[config.mk]
export PLATFORM = ihp-sg13g2
export DESIGN_NAME = project_select_ctrl
export DESIGN_NICKNAME = d
export VERILOG_FILES = /design/src/rtl/project_select_ctrl_pkg.sv /design/src/rtl/psc_wb_regs.sv /design/src/rtl/project_select_ctrl.sv
export SDC_FILE = /design/constraint.sdc
export NUM_CORES = 1
export LEC_CHECK = 0
export BUFFER_PORTS_ARGS = -buffer_cell sg13g2_buf_2
export CAP_MARGIN = 20
export CORE_UTILIZATION = 45
export CTS_CLUSTER_DIAMETER = 120
export DETAILED_ROUTE_END_ITERATION = 8
export PLACE_DENSITY = 0.83
export SLEW_MARGIN = 10
export SYNTH_ARGS = -nofsm -noshare
export SYNTH_HDL_FRONTEND = slang
export SYNTH_SLANG_ARGS = --single-unit
[constraint.sdc]
create_clock -name wb_clk_i -period 1.15 [get_ports wb_clk_i]
set_clock_uncertainty 0.1 [all_clocks]
set_input_delay 0.0575 -clock wb_clk_i [delete_from_list [all_inputs] [get_ports wb_clk_i]]
set_output_delay 0.0575 -clock wb_clk_i [all_outputs]
set_load 0.005 [all_outputs]
[src/rtl/project_select_ctrl_pkg.sv]
// Shared definitions for the project select controller: FSM encoding,
// register offsets within the Wishbone window and register field positions.
package project_select_ctrl_pkg;

  typedef enum logic [1:0] {
    ST_IDLE   = 2'd0,
    ST_DRAIN  = 2'd1,
    ST_ENABLE = 2'd2
  } state_e;

  // Byte offsets inside the 16-byte register window
  localparam logic [3:0] OFS_SEL    = 4'h0;
  localparam logic [3:0] OFS_STATUS = 4'h4;
  localparam logic [3:0] OFS_GUARD  = 4'h8;

  // Field positions shared by SEL and STATUS
  localparam int unsigned IDX_LSB   = 0;
  localparam int unsigned IDX_W     = 5;
  localparam int unsigned EN_BIT    = 5;
  localparam int unsigned BUSY_BIT  = 8;
  localparam int unsigned STATE_LSB = 9;
  localparam int unsigned STATE_W   = 2;
  localparam int unsigned GUARD_W   = 8;

  // Assemble the read-only STATUS word
  function automatic logic [31:0] status_word(input logic en,
                                              input logic [IDX_W-1:0] idx,
                                              input logic busy,
                                              input logic [STATE_W-1:0] st);
    logic [31:0] w;
    w = '0;
    w[IDX_LSB +: IDX_W]     = idx;
    w[EN_BIT]               = en;
    w[BUSY_BIT]             = busy;
    w[STATE_LSB +: STATE_W] = st;
    return w;
  endfunction

endpackage

[src/rtl/psc_wb_regs.sv]
// Wishbone slave for the project select controller: address decode,
// single-cycle registered ack, SEL/GUARD register file and STATUS readback.
module psc_wb_regs #(
  parameter logic [31:0] BASE_ADR  = 32'h3000_0000,
  parameter logic [7:0]  GUARD_RST = 8'd16
) (
  input  logic        wb_clk_i,
  input  logic        wb_rst_i,
  input  logic        wbs_stb_i,
  input  logic        wbs_cyc_i,
  input  logic        wbs_we_i,
  input  logic [3:0]  wbs_sel_i,
  input  logic [31:0] wbs_adr_i,
  input  logic [31:0] wbs_dat_i,
  output logic        wbs_ack_o,
  output logic [31:0] wbs_dat_o,
  input  logic        cur_en,
  input  logic [4:0]  cur_idx,
  input  logic        busy,
  input  logic [1:0]  state,
  output logic        sel_en,
  output logic [4:0]  sel_idx,
  output logic [7:0]  guard,
  output logic        sel_wr
);
  import project_select_ctrl_pkg::*;

  logic        decoded;
  logic        held;
  logic        accept;
  logic        wr_lane;
  logic [3:0]  ofs;
  logic [31:0] rd_data;
  logic        unused_ok;

  assign decoded   = wbs_stb_i & wbs_cyc_i & (wbs_adr_i[31:4] == BASE_ADR[31:4]);
  // held blocks a second ack until the master drops stb
  assign accept    = decoded & ~held;
  assign ofs       = wbs_adr_i[3:0];
  assign wr_lane   = accept & wbs_we_i & wbs_sel_i[0];
  assign unused_ok = ^{wbs_sel_i[3:1], wbs_dat_i[31:8]};

  // Read multiplexer; unmapped offsets and bits read as zero
  always_comb begin
    rd_data = '0;
    case (ofs)
      OFS_SEL: begin
        rd_data[EN_BIT]            = sel_en;
        rd_data[IDX_LSB +: IDX_W]  = sel_idx;
      end
      OFS_STATUS: rd_data = status_word(cur_en, cur_idx, busy, state);
      OFS_GUARD:  rd_data[GUARD_W-1:0] = guard;
      default:    rd_data = '0;
    endcase
  end

  // Ack/data registers and register-file writes, all landing in the ack cycle
  always_ff @(posedge wb_clk_i) begin
    if (wb_rst_i) begin
      wbs_ack_o <= 1'b0;
      wbs_dat_o <= '0;
      held      <= 1'b0;
      sel_en    <= 1'b0;
      sel_idx   <= '0;
      guard     <= GUARD_RST;
      sel_wr    <= 1'b0;
    end else begin
      wbs_ack_o <= accept;
      wbs_dat_o <= (accept && !wbs_we_i) ? rd_data : '0;
      held      <= wbs_stb_i & (held | decoded);
      sel_wr    <= wr_lane && (ofs == OFS_SEL);
      if (wr_lane) begin
        case (ofs)
          OFS_SEL: begin
            sel_en  <= wbs_dat_i[EN_BIT];
            sel_idx <= wbs_dat_i[IDX_LSB +: IDX_W];
          end
          OFS_GUARD: guard <= wbs_dat_i[GUARD_W-1:0];
          default: ;
        endcase
      end
    end
  end

endmodule

[src/rtl/project_select_ctrl.sv]
// Project select controller: switches the one-hot project enable through a
// guarded drain period so two projects are never enabled at once.
module project_select_ctrl #(
  parameter logic [31:0] BASE_ADR  = 32'h3000_0000,
  parameter logic [7:0]  GUARD_RST = 8'd16
) (
  input  logic        wb_clk_i,
  input  logic        wb_rst_i,
  input  logic        wbs_stb_i,
  input  logic        wbs_cyc_i,
  input  logic        wbs_we_i,
  input  logic [3:0]  wbs_sel_i,
  input  logic [31:0] wbs_adr_i,
  input  logic [31:0] wbs_dat_i,
  output logic        wbs_ack_o,
  output logic [31:0] wbs_dat_o,
  output logic [31:0] active,
  output logic        busy
);
  import project_select_ctrl_pkg::*;

  state_e     state;
  state_e     state_nxt;
  logic       sel_en;
  logic [4:0] sel_idx;
  logic [7:0] guard;
  logic       sel_wr;
  logic       pend_en;
  logic [4:0] pend_idx;
  logic       cur_en;
  logic [4:0] cur_idx;
  logic [7:0] cnt;
  logic       restart;

  psc_wb_regs #(
    .BASE_ADR (BASE_ADR),
    .GUARD_RST(GUARD_RST)
  ) u_regs (
    .wb_clk_i (wb_clk_i),
    .wb_rst_i (wb_rst_i),
    .wbs_stb_i(wbs_stb_i),
    .wbs_cyc_i(wbs_cyc_i),
    .wbs_we_i (wbs_we_i),
    .wbs_sel_i(wbs_sel_i),
    .wbs_adr_i(wbs_adr_i),
    .wbs_dat_i(wbs_dat_i),
    .wbs_ack_o(wbs_ack_o),
    .wbs_dat_o(wbs_dat_o),
    .cur_en   (cur_en),
    .cur_idx  (cur_idx),
    .busy     (busy),
    .state    (state),
    .sel_en   (sel_en),
    .sel_idx  (sel_idx),
    .guard    (guard),
    .sel_wr   (sel_wr)
  );

  // State register
  always_ff @(posedge wb_clk_i) begin
    if (wb_rst_i) state <= ST_IDLE;
    else          state <= state_nxt;
  end

  // Next-state logic; a SEL write during DRAIN holds the FSM there
  always_comb begin
    state_nxt = state;
    case (state)
      ST_IDLE:   if (sel_wr || restart) state_nxt = ST_DRAIN;
      ST_DRAIN:  if (!sel_wr && cnt == '0) state_nxt = ST_ENABLE;
      ST_ENABLE: state_nxt = ST_IDLE;
      default:   state_nxt = ST_IDLE;
    endcase
  end

  // Pending/current selection and guard counter.
  // A SEL write in the ENABLE cycle cannot be seen by IDLE directly, so it is
  // remembered in restart and consumed on the following IDLE cycle.
  always_ff @(posedge wb_clk_i) begin
    if (wb_rst_i) begin
      pend_en  <= 1'b0;
      pend_idx <= '0;
      cur_en   <= 1'b0;
      cur_idx  <= '0;
      cnt      <= '0;
      restart  <= 1'b0;
    end else begin
      case (state)
        ST_IDLE: begin
          restart <= 1'b0;
          if (sel_wr) begin
            pend_en  <= sel_en;
            pend_idx <= sel_idx;
            cnt      <= guard;
          end else if (restart) begin
            cnt <= guard;
          end
        end
        ST_DRAIN: begin
          if (sel_wr) begin
            pend_en  <= sel_en;
            pend_idx <= sel_idx;
            cnt      <= guard;
          end else if (cnt != '0) begin
            cnt <= cnt - 8'd1;
          end
        end
        ST_ENABLE: begin
          cur_en  <= pend_en;
          cur_idx <= pend_idx;
          if (sel_wr) begin
            pend_en  <= sel_en;
            pend_idx <= sel_idx;
            restart  <= 1'b1;
          end
        end
        default: ;
      endcase
    end
  end

  // Outputs: enable vector only driven from committed selection while idle
  always_comb begin
    busy   = (state != ST_IDLE);
    active = '0;
    if (state == ST_IDLE && cur_en) active[cur_idx] = 1'b1;
  end

endmodule

==> results.yml <==
timing:
  grt_setup_unrepaired: "true"
  drv_fanout: 0
  fin_crit_sh_pct: 112
  finalSetupViolations: 37
  setup_slack_ns: -0.133
  fmax_mhz: 779
  finalMaxSlewViolations: 0
  tightest_slew_ns: 0.252
  hold_viol: 0
  fin_crit_ns: 1.28
  slew_headroom_pct: 90.0
critical_path:
  path_cells: "nor4_2 > nand4_1 > o21ai_1 > buf_2 > o21ai_1 > a21oi_1"
  reg2reg_depth: 6
  path_class: "flop to flop"
  rrSetupSlack_ns: -0.13
  crit_required_ns: 1.16
  worst_path_max_delay_cell: "dfrbpq_2"
  r2r-start: "cnt[4]"
  rr_endpoint: "cnt[2]"
  slowest_delay_ns: 0.21
  critPathMaxFanout: 5
  crit_path_start_kind: "flop"
  crit_path_end_kind: "flop"
  worst_path_most_repeated_cell: "o21ai_1"
  cp.arrival_ns: 1.30
yosys:
  synth_area_leaders: "dfrbpq_1 47%, nor2_1 7.7%, mux2_1 7.2%, a21oi_1 5.0%, nand2_1 4.7%"
  synth_top_area_cell: "dfrbpq_1"
  syn_inst: 352
  syn_area_sq_um: 5290
  synth.distinct_cells: 28
  synth_seq_cells: 51
  post-synth-top-area-fraction_pct: 47.3
  syn_avg_cell_area_sq_um: 15.0
  yosys_warnings: 1
  yosysSeqAreaShare_pct: 47.3
cts:
  cts_tree: "done"
  clk_latency_ns: 0.24
  numCtsBuffers: 9
  cts_num_sinks: 51
  cts-root-buf: "buf_4"
  cts_max_level: 3
  cts_buffer_depth: 2
  clkSlewWorstSetupHoldPaths_ns: 0.05
pwr:
  p_leak_nw: 288
  seqPwrFrac_pct: 73.6
  p_comb_share_pct: 5.3
  powerDensity_nw_per_um2: 429
  vdd_drop_max_mv: 24.0
  p_int_w: 0.00277
  p_switching_w: 0.000469
  netSwitchingFraction_pct: 14.5
  total_power_w: 0.00324
  pwr-share-clk_pct: 21.1
cells_and_area:
  area_growth_pct: 42.8
  fin_nets: 644
  post-route-cell-area_sq_um: 7550
  final_common_cell: "buf_2"
  n_antenna_cell: 0
  final_cell_mix: "100 x buf_2, 52 x buf_1, 51 x tiehi, 49 x dfrbpq_1, 38 x nor2_2"
  layout-drive-gt1-share_pct: 31.7
  fin_cells: 574
  fill_cells: 561
detailed_routing:
  drt_iter0_drc: 229
  drc_errors: 0
  wl_per_cell_microns: 23.0
  first_pass_iters: 4
  wirelength_microns: 13200
  via_per_inst: 5.23
  antenna_left: 0
  num_vias: 3003
die:
  num_tap_cells: 0
  core-area_sq_um: 11400
  rows: 28
  dieWidth_microns: 143
  ios: 139
  die_area_sq_um: 20600
  fp.dieH_microns: 143
  initial_utilization_pct: 46.2
global_route:
  antenna_found_initial: 0
  grt_pass1_wl_microns: 19500
  grt_max_degree: 9
  grt_overflow_total: 0
  grtUsageTotal_pct: 8.42
  grt_pass1_vias: 3066
job:
  maxCapViolCount: 0
placed_design:
  gp_congestion: 0.604
  dpl_worst_slack_ns: -0.164
  port_buffers: 90
  place_area_sq_um: 6840
  dp_hpwl_microns: 10300
  dp_cells: 541
worst_hold_path:
  hp-start: "wbs_dat_i[2]"
  hold_path.class: "input port to flop"
  whs_path_depth: 3
  hold_end: "u_regs.guard[2]"
outcome:
  violations: "setup timing"
  status: "finished, violations left"
## flip-flops by register name (all words and copies together) (netlist names)
register,count
u_regs.wbs_dat_o,11
cnt,8
u_regs.guard,8
cur_idx,5
pend_idx,5
u_regs.sel_idx,5
state,2
cur_en,1
pend_en,1
restart,1
u_regs.held,1
u_regs.sel_en,1
u_regs.sel_wr,1
u_regs.wbs_ack_o,1
## cell type report
cell class | instances | area [sq um] | share of cell area, %
Tie cell | 72 | 523 | 6.92
Clock buffer | 9 | 131 | 1.73
Sequential cell | 51 | 2500 | 33.1
Clock inverter | 5 | 27.2 | 0.360
Multi-Input combinational cell | 249 | 2640 | 35.0
Timing Repair Buffer | 173 | 1640 | 21.7
Inverter | 15 | 81.6 | 1.08
## routing by layer
metal / vias to the layer above / track usage [%] / wire [microns]
Metal1: 1584 / - / -
Metal2: 1329 / 21.2 / 6840
Metal4: 0 / 0.114 / 493
Metal3: 90 / 13.3 / 5860
Metal5: - / 0 / 0
## worst max path at each step
stage	start	endpoint	slack (ns)
detailed placement	wbs_adr_i[27]	u_regs.wbs_dat_o[9]	-0.16
finish	cnt[4]	cnt[2]	-0.13
global route	u_regs.sel_wr	cnt[2]	-0.24
CTS	state[0]	active[26]	-0.07
floorplan	cnt[2]	cnt[3]	0.0005
global placement	wbs_adr_i[27]	u_regs.wbs_dat_o[10]	-0.11
## power by group through the flow
stage	clock [W]	combinational [W]	sequential, W
after detailed placement	0	0.000144	0.00242
final	0.000682	0.000171	0.00238
after floorplan	0	0.0000803	0.00242
after global routing	0.000773	0.000190	0.00238
after CTS	0.000701	0.000161	0.00238
after global placement	0	0.000139	0.00242
## what timing repair did
action / CTS / global route
setup buffers: 7 / 3
setup endpoints to repair: 36 / 50
gates resized for setup: 38 / 34
endpoints found under the hold margin: 10 / 2
pin swaps: 28 / 17
hold buffers: 8 / 1
## synthesized netlist by cell type
cell type,count
a22oi_1,7
nand2_1,34
nand3_1,8
nor2_2,2
inv_1,15
nor2_1,56
buf_1,32
nor4_1,10
dfrbpq_1,51
tiehi,1
nand2b_1,12
or3_1,3
and3_1,1
a221oi_1,1
buf_4,2
a21oi_1,29
tielo,1
nand3b_1,2
nand4_1,9
and2_1,3
o21ai_1,13
or2_1,7
mux2_1,21
buf_2,1
nor4_2,4
nor2b_1,19
or4_1,1
nor3_1,7
## per-stage QoR
| step | utilization [%] | setup TNS, ns | hold slack, ns |
|---|---|---|---|
| 2_1_floorplan | - | 0 | 0.0182 |
| 3_3_place_gp | 59.8 | -1.97 | 0.112 |
| 3_5_place_dp | 59.8 | -3.35 | 0.120 |
| 4_1_cts | 64.2 | -2.12 | 0.000574 |
| 5_1_grt | 66.0 | -6.96 | 0.0107 |
| 6_report | 66.0 | -2.57 | 0.0147 |
## logic make-up (layout without fill, tap and decap cells)
| group | after synthesis | in the layout | synth area share, % |
|---|---|---|---|
| muxes | 21 | 21 | 7.21 |
| AOI/OAI and AO/OA | 50 | 50 | 8.92 |
| DFF | 51 | 51 | 47.3 |
| buffers and inverters | 50 | 202 | 6.66 |
| other | 2 | 72 | 0.275 |
| and+or+nand+nor | 178 | 178 | 29.7 |
## critical path, delay by kind of cell, from the launching register on
kind	cells	cell delay, ns
AND/OR/NAND/NOR	2	0.38
AO/OA/AOI/OAI	3	0.33
flip-flops	1	0.21
buffers and inverters	1	0.14
Power figures use the tool's default switching activity.
